The PDK used here is IHP SG13G2 with a modified .lib file: the timing, capacitance and power values were changed, while the .lef, .gds and wire RC files are unchanged. All results below are for the modified .lib, and differ from what the original PDK gives.

File: config.mk
export PLATFORM = ihp-sg13g2
export DESIGN_NAME = pipeline_stall_ctrl
export DESIGN_NICKNAME = d
export VERILOG_FILES = /design/src/rtl/pipeline_stall_ctrl.sv
export SDC_FILE = /design/constraint.sdc
export NUM_CORES = 1
export LEC_CHECK = 0
export ABC_AREA = 0
export BUFFER_PORTS_ARGS = -buffer_cell sg13g2_buf_1
export CAP_MARGIN = 20
export CORE_UTILIZATION = 25
export CTS_CLUSTER_DIAMETER = 60
export DETAILED_ROUTE_END_ITERATION = 10
export GPL_TIMING_DRIVEN = 0
export LIB_FILES = /design/modified/sg13g2_stdcell_typ_1p20V_25C.lib
export PLACE_DENSITY = 0.44
export SLEW_MARGIN = 20
export SYNTH_ARGS = -nofsm -noshare
export SYNTH_HDL_FRONTEND = slang
export SYNTH_SLANG_ARGS = --single-unit
File: constraint.sdc
create_clock -name clk -period 1.5 [get_ports clk]
set_clock_uncertainty 0.15 [all_clocks]
set_input_delay 0.15 -clock clk [delete_from_list [all_inputs] [get_ports clk]]
set_output_delay 0.15 -clock clk [all_outputs]
set_load 0.02 [all_outputs]
File: src/rtl/pipeline_stall_ctrl.sv
// pipeline_stall_ctrl: resolves cache waits, load-use hazards and branch flushes into pipeline stall/bubble/flush controls.
module pipeline_stall_ctrl #(
  parameter int REG_W = 3,
  parameter int CNT_W = 16
) (
  input  logic             clk,
  input  logic             rst_n,
  input  logic             imem_req,
  input  logic             imem_resp,
  input  logic             dmem_req,
  input  logic             dmem_resp,
  input  logic [REG_W-1:0] id_sr1,
  input  logic [REG_W-1:0] id_sr2,
  input  logic             id_uses_sr1,
  input  logic             id_uses_sr2,
  input  logic             ex_valid,
  input  logic             ex_is_load,
  input  logic [REG_W-1:0] ex_dest,
  input  logic             br_taken,
  output logic             stall_if_id,
  output logic             stall_id_ex,
  output logic             stall_ex_mem,
  output logic             stall_mem_wb,
  output logic             bubble_id_ex,
  output logic             flush_if_id,
  output logic             flush_ex_mem,
  output logic [1:0]       state_o,
  output logic [CNT_W-1:0] dstall_cnt,
  output logic [CNT_W-1:0] istall_cnt,
  output logic [CNT_W-1:0] lu_cnt
);
  typedef enum logic [1:0] {RUN = 2'd0, DSTALL = 2'd1, ISTALL = 2'd2} state_t;
  state_t state, state_nxt;
  logic pending_flush, pending_nxt;
  logic dwait, iwait, lu, flush, lu_bub;
  assign dwait  = dmem_req & ~dmem_resp;
  assign iwait  = imem_req & ~imem_resp;
  assign lu     = ex_valid & ex_is_load &
                  ((id_uses_sr1 & (id_sr1 == ex_dest)) | (id_uses_sr2 & (id_sr2 == ex_dest)));
  assign flush  = ~dwait & (br_taken | pending_flush);
  assign lu_bub = ~dwait & ~flush & ~iwait & lu;
  always_comb begin
    state_nxt    = dwait ? DSTALL : (iwait ? ISTALL : RUN);
    pending_nxt  = dwait & (pending_flush | br_taken);
    // Outputs are gated by rst_n so they drop the instant reset asserts.
    stall_if_id  = rst_n & (dwait | (~flush & (iwait | lu)));
    stall_id_ex  = rst_n & dwait;
    stall_ex_mem = rst_n & dwait;
    stall_mem_wb = rst_n & dwait;
    bubble_id_ex = rst_n & (flush | (~dwait & (iwait | lu)));
    flush_if_id  = rst_n & flush;
    flush_ex_mem = rst_n & flush;
  end
  always_ff @(posedge clk or negedge rst_n) begin
    if (!rst_n) begin
      state         <= RUN;
      pending_flush <= 1'b0;
      dstall_cnt    <= '0;
      istall_cnt    <= '0;
      lu_cnt        <= '0;
    end else begin
      state         <= state_nxt;
      pending_flush <= pending_nxt;
      dstall_cnt    <= dstall_cnt + CNT_W'((state == DSTALL) && ~&dstall_cnt);
      istall_cnt    <= istall_cnt + CNT_W'((state == ISTALL) && ~&istall_cnt);
      lu_cnt        <= lu_cnt + CNT_W'(lu_bub && ~&lu_cnt);
    end
  end
  assign state_o = state;
endmodule

File: ihp-sg13g2_excerpts/config.mk
# From ihp-sg13g2/config.mk (excerpt)
# A value set with ?= is a default, which the design's own settings replace.
export DONT_USE_CELLS += \
sg13g2_lgcp_1 \
sg13g2_sighold \
sg13g2_slgcp_1 \
sg13g2_dfrbp_2
export IO_PLACER_V ?= Metal2
export IO_PLACER_H ?= Metal3
export MIN_ROUTING_LAYER    ?= Metal2
export MAX_ROUTING_LAYER    ?= Metal5
File: ihp-sg13g2_excerpts/tech.lef
# From ihp-sg13g2/lef/sg13g2_tech.lef (excerpt)
LAYER Metal2
  TYPE ROUTING ;
  DIRECTION VERTICAL ;
  PITCH 0.48 ;
  WIDTH 0.20 ;
END Metal2
LAYER Metal3
  TYPE ROUTING ;
  DIRECTION HORIZONTAL ;
  PITCH 0.42 ;
  WIDTH 0.20 ;
END Metal3
LAYER Metal4
  TYPE ROUTING ;
  DIRECTION VERTICAL ;
  PITCH 0.48 ;
  WIDTH 0.20 ;
END Metal4
LAYER Metal5
  TYPE ROUTING ;
  DIRECTION HORIZONTAL ;
  PITCH 0.42 ;
  WIDTH 0.20 ;
END Metal5
# From ihp-sg13g2/lef/sg13g2_stdcell.lef (excerpt)
SITE CoreSite
  CLASS CORE ;
  SIZE 0.48 BY 3.78 ;
END CoreSite
File: ihp-sg13g2_excerpts/setRC.tcl
# From ihp-sg13g2/setRC.tcl (excerpt)
# kohm/um and pF/um, for estimates until the routed wires are extracted.
set_layer_rc -layer Metal2 -resistance 2.53519E-03 -capacitance 1.69121E-04
set_layer_rc -layer Metal3 -resistance 1.54329E-03 -capacitance 1.82832E-04
set_layer_rc -layer Metal4 -resistance 6.31424E-04 -capacitance 1.66454E-04
set_layer_rc -layer Metal5 -resistance 6.84051E-04 -capacitance 8.57431E-05
set_wire_rc -signal -resistance 2.07259E-03 -capacitance 1.73072E-04
set_wire_rc -clock -resistance 2.48603E-03 -capacitance 1.44812E-04
File: ihp-sg13g2_excerpts/modified/cells.lib
/* Modified .lib (not the original IHP SG13G2 values) */
/* An excerpt, not the whole library; the values are the modified ones that the flow read. It holds,
   for a selection of cell families, the type with the most instances after synthesis of run 1. Some
   cells of the worst setup path after layout of run 1 are included. Some of that path's arcs have
   their delay table, with only the index points near the path's slews and loads. Of an arc's
   conditions, only those that set its delay on the path are kept. The other tables are samples, cut
   to their first index points. Everything else is left out. */
/* /design/modified/sg13g2_stdcell_typ_1p20V_25C.lib (modified) */
library (sg13g2_stdcell_typ_1p20V_25C) {
  delay_model : table_lookup;
  capacitive_load_unit (1,pf);
  leakage_power_unit : "1pW";
  time_unit : "1ns";
  voltage_unit : "1V";
  input_threshold_pct_fall : 50;
  input_threshold_pct_rise : 50;
  nom_voltage : 1.2;
  output_threshold_pct_fall : 50;
  output_threshold_pct_rise : 50;
  slew_lower_threshold_pct_fall : 20;
  slew_lower_threshold_pct_rise : 20;
  slew_upper_threshold_pct_fall : 80;
  slew_upper_threshold_pct_rise : 80;
  power_lut_template (POWER_7x7ds1) {
    variable_1 : input_transition_time;
    variable_2 : total_output_net_capacitance;
  }
  lu_table_template (TIMING_DELAY_7x7ds1) {
    variable_1 : input_net_transition;
    variable_2 : total_output_net_capacitance;
  }
  power_lut_template (passive_POWER_7x1ds1) {
    variable_1 : input_transition_time;
  }
  cell (sg13g2_a21oi_1) {
    area : 9.072;
    cell_leakage_power : 61.8176;
    pin (Y) {
      direction : "output";
      function : "!((A1*A2)+B1)";
      timing () {
        related_pin : "A1";
        timing_sense : negative_unate;
        timing_type : combinational;
        cell_rise (TIMING_DELAY_7x7ds1) {
          index_1 ("0.0186, 0.0966");
          index_2 ("0.001, 0.0234");
          values ( \
            "0.0342444, 0.130453", \
            "0.0530329, 0.154148" \
          );
        }
      }
    }
    pin (A1) {
      direction : "input";
      capacitance : 0.00385782;
    }
    pin (A2) {
      direction : "input";
      capacitance : 0.00390335;
    }
    pin (B1) {
      direction : "input";
      capacitance : 0.00368421;
    }
  }
  cell (sg13g2_and2_1) {
    area : 9.072;
    cell_leakage_power : 108.712;
    pin (X) {
      direction : "output";
      function : "(A*B)";
    }
    pin (A) {
      direction : "input";
      capacitance : 0.00274596;
    }
    pin (B) {
      direction : "input";
      capacitance : 0.00273901;
    }
  }
  cell (sg13g2_and4_1) {
    area : 14.5152;
    pin (X) {
      direction : "output";
      function : "(A*B*C*D)";
      timing () {
        related_pin : "D";
        timing_sense : positive_unate;
        timing_type : combinational;
        cell_rise (TIMING_DELAY_7x7ds1) {
          index_1 ("0.0186, 0.0966");
          index_2 ("0.001, 0.0234");
          values ( \
            "0.100562, 0.160211", \
            "0.120686, 0.180611" \
          );
        }
      }
    }
    pin (A) {
      direction : "input";
      capacitance : 0.00255935;
    }
    pin (B) {
      direction : "input";
      capacitance : 0.00269545;
    }
    pin (C) {
      direction : "input";
      capacitance : 0.00269049;
    }
    pin (D) {
      direction : "input";
      capacitance : 0.00269908;
    }
  }
  cell (sg13g2_buf_1) {
    area : 7.2576;
    cell_leakage_power : 111.42;
    pin (X) {
      direction : "output";
      function : "A";
    }
    pin (A) {
      direction : "input";
      capacitance : 0.00208232;
    }
  }
  cell (sg13g2_buf_2) {
    area : 9.072;
    pin (X) {
      direction : "output";
      function : "A";
      timing () {
        related_pin : "A";
        timing_sense : positive_unate;
        timing_type : combinational;
        cell_fall (TIMING_DELAY_7x7ds1) {
          index_1 ("0.0186, 0.0966, 0.174");
          index_2 ("0.001, 0.0468");
          values ( \
            "0.0659315, 0.132373", \
            "0.105115, 0.172961", \
            "0.130877, 0.20078" \
          );
        }
      }
    }
    pin (A) {
      direction : "input";
      capacitance : 0.00240972;
    }
  }
  cell (sg13g2_dfrbpq_1) {
    area : 48.9888;
    cell_leakage_power : 296.099;
    pin (Q) {
      direction : "output";
      function : "IQ";
      timing () {
        related_pin : "CLK";
        timing_sense : non_unate;
        timing_type : rising_edge;
        cell_rise (TIMING_DELAY_7x7ds1) {
          index_1 ("0.0186, 0.0966");
          index_2 ("0.0234, 0.039");
          values ( \
            "0.170598, 0.203951", \
            "0.199971, 0.233413" \
          );
        }
      }
    }
    pin (CLK) {
      direction : "input";
      capacitance : 0.00252041;
      internal_power () {
        rise_power (passive_POWER_7x1ds1) {
          index_1 ("0.0186, 0.0966, 0.174");
          values ( \
            "0.00916884, 0.00884821, 0.00887013" \
          );
        }
      }
    }
    pin (D) {
      direction : "input";
      capacitance : 0.00129185;
    }
    pin (RESET_B) {
      direction : "input";
      capacitance : 0.00462886;
    }
    ff (IQ,IQN) {
      clear : "RESET_B'";
      clocked_on : "CLK";
      next_state : "D";
    }
  }
  cell (sg13g2_inv_1) {
    area : 5.4432;
    cell_leakage_power : 37.8019;
    pin (Y) {
      direction : "output";
      function : "!(A)";
      timing () {
        related_pin : "A";
        timing_sense : negative_unate;
        timing_type : combinational;
        cell_rise (TIMING_DELAY_7x7ds1) {
          index_1 ("0.0186, 0.0966");
          index_2 ("0.001, 0.0234");
          values ( \
            "0.0195365, 0.0806521", \
            "0.0378417, 0.12101" \
          );
        }
      }
    }
    pin (A) {
      direction : "input";
      capacitance : 0.00309685;
    }
  }
  cell (sg13g2_mux2_1) {
    area : 18.144;
    cell_leakage_power : 258.656;
    pin (X) {
      direction : "output";
      function : "(!S*A0)+(S*A1)";
      timing () {
        related_pin : "A0";
        timing_sense : positive_unate;
        timing_type : combinational;
        cell_rise (TIMING_DELAY_7x7ds1) {
          index_1 ("0.0186, 0.0966");
          index_2 ("0.001, 0.0234");
          values ( \
            "0.0940926, 0.1782", \
            "0.136389, 0.220893" \
          );
        }
      }
    }
    pin (A0) {
      direction : "input";
      capacitance : 0.00305861;
    }
    pin (A1) {
      direction : "input";
      capacitance : 0.00317307;
    }
    pin (S) {
      direction : "input";
      capacitance : 0.00555534;
    }
  }
  cell (sg13g2_nand3_1) {
    area : 9.072;
    cell_leakage_power : 95.9033;
    pin (Y) {
      direction : "output";
      function : "!(A*B*C)";
    }
    pin (A) {
      direction : "input";
      capacitance : 0.0025342;
    }
    pin (B) {
      direction : "input";
      capacitance : 0.00264835;
    }
    pin (C) {
      direction : "input";
      capacitance : 0.00262167;
    }
  }
  cell (sg13g2_nand4_1) {
    area : 10.8864;
    pin (Y) {
      direction : "output";
      function : "!(A*B*C*D)";
      timing () {
        related_pin : "D";
        timing_sense : negative_unate;
        timing_type : combinational;
        cell_rise (TIMING_DELAY_7x7ds1) {
          index_1 ("0.0186, 0.0966");
          index_2 ("0.001, 0.0234");
          values ( \
            "0.042721, 0.125145", \
            "0.0844731, 0.179946" \
          );
        }
      }
    }
    pin (A) {
      direction : "input";
      capacitance : 0.00252651;
    }
    pin (B) {
      direction : "input";
      capacitance : 0.0026491;
    }
    pin (C) {
      direction : "input";
      capacitance : 0.00266558;
    }
    pin (D) {
      direction : "input";
      capacitance : 0.00263942;
    }
  }
  cell (sg13g2_nor2_1) {
    area : 7.2576;
    cell_leakage_power : 46.4372;
    pin (Y) {
      direction : "output";
      function : "!(A+B)";
      internal_power () {
        related_pin : "B";
        rise_power (POWER_7x7ds1) {
          index_1 ("0.0186, 0.0966, 0.174");
          index_2 ("0.001, 0.0234");
          values ( \
            "0.00201821, 0.00239569", \
            "0.00194284, 0.00216684", \
            "0.00208206, 0.00214686" \
          );
        }
      }
    }
    pin (A) {
      direction : "input";
      capacitance : 0.00276702;
    }
    pin (B) {
      direction : "input";
      capacitance : 0.00265634;
    }
  }
  cell (sg13g2_nor2_2) {
    area : 10.8864;
    pin (Y) {
      direction : "output";
      function : "!(A+B)";
      timing () {
        related_pin : "B";
        timing_sense : negative_unate;
        timing_type : combinational;
        cell_fall (TIMING_DELAY_7x7ds1) {
          index_1 ("0.0966, 0.174");
          index_2 ("0.0234, 0.039");
          values ( \
            "0.0914023, 0.114912", \
            "0.118507, 0.148579" \
          );
        }
      }
    }
    pin (A) {
      direction : "input";
      capacitance : 0.00528102;
    }
    pin (B) {
      direction : "input";
      capacitance : 0.00509993;
    }
  }
  cell (sg13g2_o21ai_1) {
    area : 9.072;
    cell_leakage_power : 70.9184;
    pin (Y) {
      direction : "output";
      function : "!((A1+A2)*B1)";
      timing () {
        related_pin : "A1";
        timing_sense : negative_unate;
        timing_type : combinational;
        cell_rise (TIMING_DELAY_7x7ds1) {
          index_1 ("0.0186, 0.0966");
          index_2 ("0.001, 0.0234, 0.039");
          values ( \
            "0.0895676, 0.29966, 0.443519", \
            "0.127767, 0.343083, 0.48732" \
          );
        }
      }
    }
    pin (A1) {
      direction : "input";
      capacitance : 0.00289953;
    }
    pin (A2) {
      direction : "input";
      capacitance : 0.00287292;
    }
    pin (B1) {
      direction : "input";
      capacitance : 0.00276028;
    }
  }
  cell (sg13g2_or3_1) {
    area : 12.7008;
    cell_leakage_power : 103.635;
    pin (X) {
      direction : "output";
      function : "(A+B+C)";
      timing () {
        related_pin : "A";
        timing_sense : positive_unate;
        timing_type : combinational;
        cell_rise (TIMING_DELAY_7x7ds1) {
          index_1 ("0.0186, 0.0966, 0.174");
          index_2 ("0.001, 0.0234");
          values ( \
            "0.0671387, 0.137485", \
            "0.10966, 0.180416", \
            "0.138569, 0.210461" \
          );
        }
      }
    }
    pin (A) {
      direction : "input";
      capacitance : 0.00236075;
    }
    pin (B) {
      direction : "input";
      capacitance : 0.00230014;
    }
    pin (C) {
      direction : "input";
      capacitance : 0.0021868;
    }
  }
  cell (sg13g2_xnor2_1) {
    area : 14.5152;
    cell_leakage_power : 155.814;
    pin (Y) {
      direction : "output";
      function : "!(A^B)";
      timing () {
        related_pin : "B";
        timing_sense : positive_unate;
        timing_type : combinational;
        when : "A";
        cell_rise (TIMING_DELAY_7x7ds1) {
          index_1 ("0.0186, 0.0966");
          index_2 ("0.001, 0.0234, 0.039");
          values ( \
            "0.0599033, 0.118708, 0.15638", \
            "0.0882913, 0.148423, 0.186444" \
          );
        }
      }
      internal_power () {
        related_pin : "B";
        rise_power (POWER_7x7ds1) {
          index_1 ("0.0186, 0.0966");
          index_2 ("0.001, 0.0234");
          values ( \
            "0.00755693, 0.00752552", \
            "0.0072366, 0.00738636" \
          );
        }
      }
    }
    pin (A) {
      direction : "input";
      capacitance : 0.00685858;
    }
    pin (B) {
      direction : "input";
      capacitance : 0.00620774;
    }
  }
}
Results with the modified .lib:
# --- Word level (Yosys, flattened, before mapping) ---
# Cells that the tools add are included.
classes:
  n_eq_ne: 4
  n_reduce_logical: 9
  n_mux: 2
  addsub: 3
  bitwise_logic: 27
ops:
  columns: ["operator", "count"]
  rows:
  - ["16-bit by 1-bit adder with 16-bit output", 3]
  - ["16-bit AND reduction", 3]
  - ["1-bit bitwise AND", 17]
  - ["3-bit equality test", 2]
  - ["1-bit inverter", 5]
  - ["1-bit bitwise OR", 5]
  - ["2-bit two-way mux", 2]
  - ["1-bit logical AND", 3]
  - ["1-bit logical NOT", 3]
  - ["2-bit by 1-bit equality test with 1-bit output, second input constant", 1]
  - ["2-bit equality test, second input constant", 1]
totals:
  regBits: 51
  input_bits: 20
  word_cells: 50
  out_inout_bits: 57

# --- Depth between registers and ports, before layout ---
# Gate-level depths: netlist of run 1.
logic_depth:
  word_depth: 10
  mapped_depth: 7
  ltp_nobuf: 6

# --- Least setup slack after synthesis of run 1 ---
# Ideal clock, no wire load.
synth_path:
  path_type: "reg2reg"
  from: "register lu_cnt[0]"
  to: "register lu_cnt[3]"
  n_path_buf: 0
  setup_slack_ns: 0.175
  path_stages_with_launch: 7
  arrival_ns: 1.076
  synth_period_minus_slack_ns: 1.325
  setup_time_ns: 0.098
  t_required_ns: 1.252
  path_cell_list: "dfrbpq_1 nand4_1 nor2_1 nand4_1 nand3_1 nor3_1 xor2_1"
synth_via:
  elab_chain_len: 4
synth_lines:
  columns: ["item", "line_no", "source"]
  rows:
  - ["start, declared", "30", "output logic [CNT_W-1:0] lu_cnt"]
  - ["start signal, assigned", "66", "lu_cnt <= lu_cnt + CNT_W'(lu_bub && ~&lu_cnt);"]
  - ["16-bit AND reduction", "66", null]
  - ["1-bit logical NOT", "66", null]
  - ["1-bit logical AND", "66", null]
  - ["16-bit by 1-bit adder with 16-bit output *", "66", null]
# Mark *: on every way between the ends. The rest lies on a longest branch, timed or not.

# --- Worst setup path in the final report of run 1 ---
layout_path:
  from: "register dstall_cnt[10]"
  to: "register dstall_cnt[3]"
layout_via:
  elab_chain_len: 4
layout_lines:
  columns: ["item", "line_no", "source"]
  rows:
  - ["start, declared", "28", "output logic [CNT_W-1:0] dstall_cnt,"]
  - ["start signal, assigned", "64", "dstall_cnt <= dstall_cnt + CNT_W'((state == DSTALL) && ~&dstall_cnt);"]
  - ["16-bit AND reduction", "64", null]
  - ["1-bit logical NOT", "64", null]
  - ["1-bit logical AND", "64", null]
  - ["16-bit by 1-bit adder with 16-bit output", "64", null]
# Every way passes these cells.

# --- Cells and area after synthesis of run 1, for the excerpt's cell types ---
synth_cells_by_type:
  columns: ["cell", "count", "area_um2"]
  rows:
  - ["dfrbpq_1", 51, 2498.4]
  - ["xnor2_1", 31, 450.0]
  - ["nor2_1", 23, 166.9]
  - ["nand3_1", 18, 163.3]
  - ["inv_1", 17, 92.5]
  - ["nand4_1", 15, 163.3]
  - ["and2_1", 9, 81.6]
  - ["a21oi_1", 7, 63.5]
  - ["o21ai_1", 5, 45.4]
  - ["mux2_1", 4, 72.6]
  - ["buf_1", 4, 29.0]
  - ["buf_2", 3, 27.2]
  - ["and4_1", 2, 29.0]
  - ["or3_1", 1, 12.7]
  - ["nor2_2", 1, 10.9]
  - ["other types (12)", 48, 500.8]
  - ["all cells", 239, 4407.2]

# --- Worst setup path after layout of run 1, arc by arc ---
# Loads are pin plus wire capacitance. Wire resistance can move a delay away from a plain table lookup.
layout_launch:
  path_type: "reg2reg"
  launch_clk_at_ns: 0.2428
layout_path_arcs:
  columns: ["cell", "arc", "edge_in_out", "wire_delay_in_ns", "input_transition_ns", "fanout", "load_cap_pF", "arc_delay_ns"]
  rows:
  - ["dfrbpq_1", "CLK -> Q", "rise -> rise", 0.0000, 0.0499, 5, 0.0249, 0.1854]
  - ["and4_1", "D -> X", "rise -> rise", 0.0002, 0.0823, 3, 0.0123, 0.1471]
  - ["nand3_1", "C -> Y", "rise -> fall", 0.0002, 0.0524, 1, 0.0028, 0.0989]
  - ["buf_2", "A -> X", "fall -> fall", 0.0000, 0.0656, 3, 0.0131, 0.1073]
  - ["buf_2", "A -> X", "fall -> fall", 0.0001, 0.0361, 8, 0.0349, 0.1238]
  - ["nor4_1", "C -> Y", "fall -> rise", 0.0004, 0.0707, 1, 0.0059, 0.1808]
  - ["nor2_2", "B -> Y", "rise -> fall", 0.0000, 0.1660, 6, 0.0307, 0.1291]
  - ["nand4_1", "D -> Y", "fall -> rise", 0.0008, 0.0883, 1, 0.0068, 0.1042]
  - ["xnor2_1", "B -> Y", "rise -> rise", 0.0000, 0.0779, 1, 0.0015, 0.0829]
layout_capture:
  arrival_ns: 1.4041
  t_required_ns: 1.5002
  setup_slack_ns: 0.0961

Results with the modified .lib:
==> results of run 1 <==
[cell usage after synthesis, types with 2 or more instances]
| library cell | n |
|---|---|
| o21ai_1 | 5 |
| nand3_1 | 18 |
| and2_1 | 9 |
| buf_1 | 4 |
| inv_1 | 17 |
| nand2_1 | 15 |
| nand2b_1 | 5 |
| nor3_2 | 2 |
| and3_1 | 2 |
| buf_2 | 3 |
| mux2_1 | 4 |
| xor2_1 | 8 |
| nand4_1 | 15 |
| and4_1 | 2 |
| xnor2_1 | 31 |
| nor2b_1 | 4 |
| nor3_1 | 6 |
| nor2_1 | 23 |
| nand3b_1 | 2 |
| dfrbpq_1 | 51 |
| a21oi_1 | 7 |
[power groups by stage]
| stage | logic (µW) | clock network [µW] | registers (µW) |
|---|---|---|---|
| detailed placement | 329 | 0 | 1800 |
| global route | 365 | 587 | 1800 |
| floorplan | 113 | 0 | 1860 |
| CTS | 336 | 526 | 1770 |
| finish | 330 | 483 | 1780 |
| global placement | 324 | 0 | 1800 |
[state kept, by name, summed over array words and instances (netlist names)]
signal         flops
pending_flush      1
state_o            2
istall_cnt        16
lu_cnt            16
dstall_cnt        16
[path summary, 6_finish.rpt]
kind                                        to      startpoint
worst min register to register      lu_cnt[13]      lu_cnt[13]
max in group asynchronous       dstall_cnt[12]           rst_n
worst min-delay path                state_o[1]       dmem_resp
min in group asynchronous            lu_cnt[3]           rst_n
worst max-delay path             dstall_cnt[3]  dstall_cnt[10]
worst max register to register   dstall_cnt[3]  dstall_cnt[10]
[through the flow]
step / setup slack [ns] / utilization, %
floorplan: 0.1755 / -
CTS: 0.01126 / 31.00
finish: 0.09609 / 31.78
detailed placement: -0.06985 / 29.59
global placement: -0.9806 / 29.12
global route: -0.0003293 / 31.78
[metal layers]
| layer | part of all wire [%] | track usage, % |
|---|---|---|
| Metal5 | 0 | 0 |
| Metal4 | 0.089 | 0 |
| Metal3 | 46 | 7.444 |
| Metal2 | 54 | 10.55 |
[kinds of logic after synthesis]
kind of cell              Yosys count  share of synthesized area, %
AOI/OAI and AO/OA                  13                         2.800
xor gates and xnor gates           39                         12.84
buffers and inverters              24                         3.376
DFF                                51                         56.69
muxes                               4                         1.647
and+or+nand+nor                   108                         22.64
[cell type report]
cell class | instances | share of cell area, %
plain buffers | 7 | 1.040
flip-flops and latches | 51 | 46.28
repair buffers | 105 | 14.89
multi-input cells | 164 | 32.83
inverters | 17 | 1.710
clock buffers | 14 | 3.253
[what timing repair did]
action / 4_1_cts / 5_1_grt
pin swaps: 1 / 12
hold buffers: 3 / 0
setup endpoints to repair: 10 / 25
endpoints found under the hold margin: 3 / 0
gates resized for setup: 3 / 10
setup buffers: 1 / 14
[critical path, stage by stage (launching register included)]
cell and delay (ns):
dfrbpq_1 0.19, and4_1 0.15, nand3_1 0.10, buf_2 0.11, buf_2 0.12, nor4_1 0.18, nor2_2 0.13, nand4_1 0.10
xnor2_1 0.08
==> results by group, run 1 <==
Status
  • Outcome: completed

Synth
  • Syn Nets: 259
  • Synth Flop Type: dfrbpq_1
  • Largest area contributor in the netlist: dfrbpq_1
  • Synthesized area: 0.004407 mm²
  • Area share of the largest cell type after synthesis: 56.69%
  • Syn. warnings: 1
  • Count of cell types in the netlist: 27
  • Seq cells post-synth: 51
  • Sequential share of the synthesized area: 56.69%
  • Synthesized area per cell: 18.44 µm²
  • Synth area leaders: dfrbpq_1 57%, xnor2_1 10%, nor2_1 3.8%
  • Post-synthesis cell count: 239

CTS
  • TritonCTS clock tree: done
  • Root Buffer: buf_4
  • Clock sinks: 51
  • CTS HTree Levels: 3
  • Clock slew at reported path FFs: 0.05 ns
  • Total CTS buffers: 9
  • Clock Path Buffers: 2
  • Worst skew pair latency: 0.25 ns

Global route
  • Grt total ovfl: 0
  • First-pass GRT wire length: 13.92 mm
  • Vias in the first global route: 2,103
  • Largest net degree at the start of global routing: 9
  • Total Routing Usage GR: 4.418%
  • Antenna violations before repair: 0

Final layout
  • Final Cell Area: 0.005411 mm²
  • Antenna Cells: 0
  • Area of the multi-input gates: 0.001776 mm²
  • Final #Nets: 375
  • Final Non-Filler Cells: 358
  • FF/Latch Area: 0.002504 mm²
  • Synth-to-layout area growth: 22.77%
  • Most common cell after layout, fill and taps aside: buf_1
  • Filler cells: 1,150
  • Share of cells above drive strength 1: 9.777%
  • Most frequent cells in the layout: 100 x buf_1, 48 x dfrbpq_1, 31 x xnor2_1

Placed design
  • Post-place instance area: 0.005039 mm²
  • Number of I/O port buffers: 76
  • DPL Wire Length: 6.933 mm
  • Final GP Congestion: 0.5484
  • Placed Cells: 326

Timing
  • Slew Limit Fails: 0
  • Pins over their fanout limit: 0
  • Total negative slack: 0 ns
  • Period minus WS final: 1.404 ns
  • F_max: 0.7123 GHz
  • Slew margin rel.: 88.72%
  • Final period utilization: 93.59%
  • Final hold vios: 0
  • Setup-failing EPs final: 0
  • Worst Tran Pin Value: 0.2828 ns
  • Smallest hold slack: 0.01965 ns

Floorplanning
  • Core ar.: 0.01703 mm²
  • DIE HEIGHT: 167.8 µm
  • Tap cells: 0
  • I/O pin count: 77
  • # rows: 34
  • Chip width: 167.8 µm
  • Initial Util: 25.88%
  • Die area: 0.02815 mm²

Setup path
  • WS Path Type: flop to flop
  • WP data arrival: 1.40 ns
  • Crit path launch type: flop
  • Worst r2r path cells: 8
  • Critical path required time: 1.50 ns
  • R2R Setup Slk: 0.1 ns
  • Crit end category: flop
  • Worst Path Max Fanout: 8

Drt
  • Initial DRT Pass Iterations: 4
  • Vias: 1,942
  • Antenna-violating nets left: 0
  • Routed WL: 8.942 mm
  • Metal2 Wirelength: 4.802 mm
  • Vias per inst: 5.425
  • Drt wl/cell: 24.98 µm
  • DRC viols: 0
  • Metal4 routed WL: 8 µm
  • DR iter-0 viols: 50
  • Metal3 Wirelength: 4.131 mm

Power
  • P per Cell Area: 479.3 mW/mm²
  • Comb power frac: 12.7%
  • Clock network fraction of design power: 18.6%
  • Worst VDD drop: 2.097 mV
  • Net switching power: 606.1 µW
  • Total Power: 2593 µW
  • Leak: 0.4841 µW
  • Flop pwr share: 68.7%
  • Internal Power: 1987 µW
  • Sw frac: 23.37%

Hold path
  • Hold path depth: 3
  • Hold WC Path Type: primary input to flop

Job
  • Max Cap Viol: 0
No activity file was read; power rests on OpenSTA's default activity.
==> inputs of run 2 (changes only) <==
CAP_MARGIN = unset   (was 20)
CTS_CLUSTER_SIZE = 4   (was unset)
clock period = 1.8 ns   (was 1.5 ns; I/O delays follow)
Results with the modified .lib:
==> run 2 against run 1 <==
  * Die area is the same
  * Global-route usage is essentially flat
  * Sequential power shrank 17%
  * Combinational power shrank 18%
  * Clock-buffer cell count is the same
  * Clock power shrank 16%
  * Final cell count shrank 4.5%
  * First-iteration DRC count shrank 26%
  * Largest power group unchanged
==> results by group, run 2 (same netlist as run 1, synthesis figures left out) <==
Timing
  • F_max: 0.5877 GHz
  • Final hold vios: 0
  • Unrepaired setup endpoints after global routing: no
  • Slew Limit Fails: 0
  • Final period utilization: 94.54%
  • Period minus WS final: 1.702 ns
  • Setup-failing EPs final: 0
  • Worst Tran Pin Value: 0.3032 ns
  • Slew margin rel.: 87.91%
  • Pins over their fanout limit: 0
  • Total negative slack: 0 ns

Drt
  • Antenna-violating nets left: 0
  • Vias: 1,893
  • Vias per inst: 5.535
  • Metal3 Wirelength: 4.077 mm
  • Drt wl/cell: 25.15 µm
  • Routed WL: 8.600 mm
  • Metal2 Wirelength: 4.515 mm
  • Initial DRT Pass Iterations: 4
  • DRC viols: 0
  • Metal4 routed WL: 7 µm
  • DR iter-0 viols: 37

Final layout
  • Most frequent cells in the layout: 91 x buf_1, 51 x dfrbpq_1, 31 x xnor2_1
  • Synth-to-layout area growth: 19.14%
  • Finished Core Util: 30.84%
  • Most common cell after layout, fill and taps aside: buf_1
  • Antenna Cells: 0
  • Final Non-Filler Cells: 342
  • Largest regs: dstall_cnt (16), istall_cnt (16), lu_cnt (16)
  • Final #Nets: 359
  • Share of cells above drive strength 1: 6.725%

Status
  • Outcome: completed

Hold path
  • Hold WC Path Type: primary input to flop
  • Hold path start: imem_resp

Global route
  • Grt total ovfl: 0
  • First-pass GRT wire length: 13.77 mm
  • Metal2 global-route usage: 10.32%
  • Vias in the first global route: 2,102
  • Antenna violations before repair: 0
  • Global Route Metal3 Usage: 7.457%
  • GR Util Metal4: 0%
  • Total Routing Usage GR: 4.372%
  • Largest net degree at the start of global routing: 9
  • Most Crowded Layer GR: Metal2

Power
  • Worst VDD drop: 1.609 mV
  • P per Cell Area: 409.0 mW/mm²
  • Leak: 0.4898 µW

Setup path
  • Reg-to-Reg Start: lu_cnt[0]
  • Buffer and inverter count on the worst path: 2
  • Crit path launch type: primary input
  • WS Path Type: primary input to flop
  • Delay-heaviest family, CP: simple AND/OR/NAND/NOR gates
  • CP Launch Point: dmem_req
  • Crit end category: flop
  • WP data arrival: 1.70 ns
  • Critical path required time: 1.80 ns
  • Crit-path slowest cell: dlygate4sd3_1
  • Worst Path Max Fanout: 6
  • CP peak stage delay: 0.40 ns
  • Worst path cell trace: buf_1, dlygate4sd3_1, nor2b_2, nor4_2, nand3_1, nor3_1, xnor2_1
  • R2R Setup Slk: 0.24 ns

CTS
  • Clock Path Buffers: 2
  • CTS HTree Levels: 3
  • Total CTS buffers: 9
  • Clock sinks: 51
  • Clock slew at reported path FFs: 0.05 ns
  • TritonCTS clock tree: done
  • Worst skew pair latency: 0.25 ns
  • Post-CTS setup buffers: 0
  • Root Buffer: buf_4

Floorplanning
  • DIE HEIGHT: 167.8 µm
  • # rows: 34
  • Tap cells: 0
  • Core ar.: 0.01703 mm²
  • Die area: 0.02815 mm²
  • I/O pin count: 77
  • Chip width: 167.8 µm
  • Initial Util: 25.88%

Job
  • Max Cap Viol: 0

Placed design
  • Placed Cells: 326
  • Number of I/O port buffers: 76
  • Final GP Congestion: 0.5484
  • DPL Wire Length: 6.933 mm
==> run 2: timing repair <==
action                                  in CTS  in global routing
hold endpoints to repair                     1                  1
hold buffers                                 1                  1
endpoints found under the setup margin       0                  4
gates resized for setup                      0                  1
==> run 2: metal layers <==
layer / part of all wire, % / vias to the layer above
Metal4: 0.081 / 0
Metal3: 47 / 4
Metal1: - / 1043
Metal5: 0 / -
Metal2: 53 / 846
==> run 2: worst paths after layout <==
kind / endpoint / cells after the start
setup / recovery: lu_cnt[5] / 7
hold / removal: state_o[1] / 3
setup reg to reg: lu_cnt[3] / 6
hold reg to reg: lu_cnt[13] / 1
max in group asynchronous: dstall_cnt[12] / 4
min in group asynchronous: lu_cnt[3] / 2
==> run 2: through the flow <==
stage	cell area [µm²]	hold slack, ns	worst slack (ns)	power [µW]
5_1_grt	5251	0.0003349	0.01283	2280
4_1_cts	5231	0.008144	0.01795	2192
3_5_place_dp	5039	0.06984	0.2135	1773
3_3_place_gp	4959	0.06697	-0.7406	1770
2_1_floorplan	4407	0.1016	0.4755	1645
6_report	5251	0.01882	0.09833	2148
==> run 2: final cells by class <==
type / count / area, µm²
Buffer: 7 / 56.25
Multi-Input combinational cell: 164 / 1764
Timing Repair Buffer: 89 / 664.1
Sequential cell: 51 / 2498
Inverter: 17 / 92.53
Clock buffer: 14 / 176.0
Fill cell: 1144 / 11780
==> run 2: report_power, final <==
part	internal (µW)	switching [µW]	total, µW
clock	163	240	404
combinational	94.6	174	269
sequential	1390	85.6	1480
==> run 2: worst min-delay path: stages <==
cell and delay [ns]:
buf_1 0.05, nor2b_1 0.07, nor2b_1 0.09
==> inputs of run 3 (changes only) <==
ABC_AREA = 1   (was 0)
Results with the modified .lib:
==> run 3 against run 2 <==
  * Clock power is essentially flat
  * Sequential share of layout area shrank 0.26 points
  * Wire length shrank 3.4%
  * Global-route usage is 0.19 points lower
  * Critical path type unchanged
  * Register-to-register slack better by 0.15 ns
  * Final area grew 0.55%
  * Via count is 4.6% lower
  * Largest power group unchanged
  * Clock-buffer cell count did not move
==> results by group, run 3 <==
Timing
  • Slew Limit Fails: 0
  • Worst Tran Pin Value: 0.2474 ns
  • Total negative slack: 0 ns
  • F_max: 0.6009 GHz
  • Period minus WS final: 1.664 ns
  • Setup-failing EPs final: 0
  • Final period utilization: 92.45%
  • Pins over their fanout limit: 0
  • Final hold vios: 0
  • Unrepaired setup endpoints after global routing: no
  • Slew margin rel.: 90.13%

Synth
  • Synth Flop Type: dfrbpq_1
  • Count of cell types in the netlist: 25
  • Largest area contributor in the netlist: dfrbpq_1
  • Syn Nets: 266
  • Area share of the largest cell type after synthesis: 56.41%
  • Post-synthesis cell count: 246
  • Seq cells post-synth: 51
  • Most common library cells after synthesis: 51 x dfrbpq_1, 28 x nor2_1, 26 x inv_1
  • Synthesized area: 0.004429 mm²
  • Top-count cell post-synth: dfrbpq_1
  • Synthesized area per cell: 18.00 µm²
  • Syn. warnings: 1
  • Synth area leaders: dfrbpq_1 56%, xor2_1 6.2%, xnor2_1 5.6%
  • Sequential share of the synthesized area: 56.41%

Status
  • Outcome: completed

Global route
  • Total Routing Usage GR: 4.185%
  • Largest net degree at the start of global routing: 9
  • Grt total ovfl: 0
  • Global Route Metal3 Usage: 7.191%
  • Most Crowded Layer GR: Metal2
  • Metal2 global-route usage: 9.807%
  • Antenna violations before repair: 0
  • First-pass GRT wire length: 13.15 mm
  • Vias in the first global route: 2,032
  • GR Util Metal4: 0%

CTS
  • Total CTS buffers: 9
  • Clock Path Buffers: 2
  • Root Buffer: buf_4
  • Clock slew at reported path FFs: 0.05 ns
  • Clock sinks: 51
  • CTS HTree Levels: 3
  • TritonCTS clock tree: done
  • Cts repair resizes: 0
  • Worst skew pair latency: 0.25 ns

Hold path
  • Hold WC Path Type: primary input to flop

Drt
  • Initial DRT Pass Iterations: 4
  • Antenna-violating nets left: 0
  • DR iter-0 viols: 44
  • DRC viols: 0
  • Vias: 1,806
  • Vias per inst: 5.190
  • Drt wl/cell: 23.87 µm
  • Routed WL: 8.307 mm

Floorplanning
  • Initial Util: 26.01%
  • # rows: 34
  • Core ar.: 0.01703 mm²
  • Chip width: 168.1 µm
  • I/O pin count: 77
  • DIE HEIGHT: 168.1 µm
  • Tap cells: 0
  • Die area: 0.02826 mm²

Setup path
  • WP data arrival: 1.67 ns
  • WS Path Type: primary input to flop
  • R2R Setup Slk: 0.39 ns
  • Crit end category: flop
  • Worst Path Max Fanout: 4
  • Crit path launch type: primary input
  • Critical path required time: 1.80 ns

Placed design
  • DPL Wire Length: 6.790 mm
  • Number of I/O port buffers: 76
  • Final GP Congestion: 0.5706

Power
  • Total Power: 2195 µW
  • Worst VDD drop: 2.798 mV
  • Leak: 0.4851 µW
  • P per Cell Area: 415.7 mW/mm²

Final layout
  • Final #Nets: 365
  • Largest regs: dstall_cnt (16), istall_cnt (16), lu_cnt (16)
  • Share of cells above drive strength 1: 13.79%
  • Synth-to-layout area growth: 19.21%
  • Antenna Cells: 0
  • Most frequent cells in the layout: 87 x buf_1, 51 x dfrbpq_1, 28 x nor2_1
  • Most common cell after layout, fill and taps aside: buf_1

Job
  • Max Cap Viol: 0
## run 3: power breakdown
part | switching [µW] | internal, µW | total (µW)
combinational | 189 | 112 | 301
sequential | 80.0 | 1410 | 1490
clock | 243 | 163 | 406
total | 511 | 1680 | 2190
## run 3: per-stage QoR
stage,cell area [µm²],hold WS [ns],setup WS [ns],std cells,utilization [%]
after CTS,5280,0.001434,0.1414,348,31.01
after global routing,5280,0.01935,0.02717,348,31.01
final,5280,0.02006,0.1360,348,31.01
after global placement,4981,0.06494,-0.5496,322,29.25
after floorplan,4429,0.09025,0.4727,246,-
after detailed placement,5039,0.06569,0.1703,330,29.59
## run 3: final cells by class
class / count / area, µm²
buffer: 4 / 30.84
clock buffer: 14 / 176.0
fill: 1162 / 11750
inverter: 26 / 141.5
multi-input combinational: 165 / 1758
sequential: 51 / 2498
timing repair buffer: 88 / 675.0
## run 3: per-layer routing
layer	up-vias	wire length, µm
Metal1	1017	-
Metal2	789	4274
Metal3	0	4032
Metal4	0	0
Metal5	-	0
## run 3: path summary, 6_finish.rpt
check / endpoint / depth (start not counted) / startpoint
worst min register to register: lu_cnt[10] / 1 / lu_cnt[10]
min in group asynchronous: lu_cnt[11] / 2 / rst_n
worst max-delay path: lu_cnt[14] / 11 / br_taken
worst min-delay path: state_o[1] / 3 / imem_resp
max in group asynchronous: istall_cnt[8] / 4 / rst_n
worst max register to register: lu_cnt[14] / 9 / lu_cnt[4]
## run 3: kinds of logic after synthesis
group,count (synthesis),share of synthesized area [%]
compound gates,20,4.465
xor+xnor,36,11.80
buf+inv,30,3.892
flops,51,56.41
simple gates,109,23.43
## run 3: timing repair
item	CTS	global route
endpoints found under the hold margin	3	0
setup buffers	0	0
hold buffers	4	0
## run 3: critical path, stage by stage
cell           delay, ns
dlygate4sd3_1       0.39
buf_1               0.09
nor2_2              0.07
and2_1              0.08
nand2_2             0.06
a21oi_2             0.06
nand2_2             0.09
nor2b_2             0.12
nand3_1             0.21
nor3_2              0.20
xor2_1              0.12
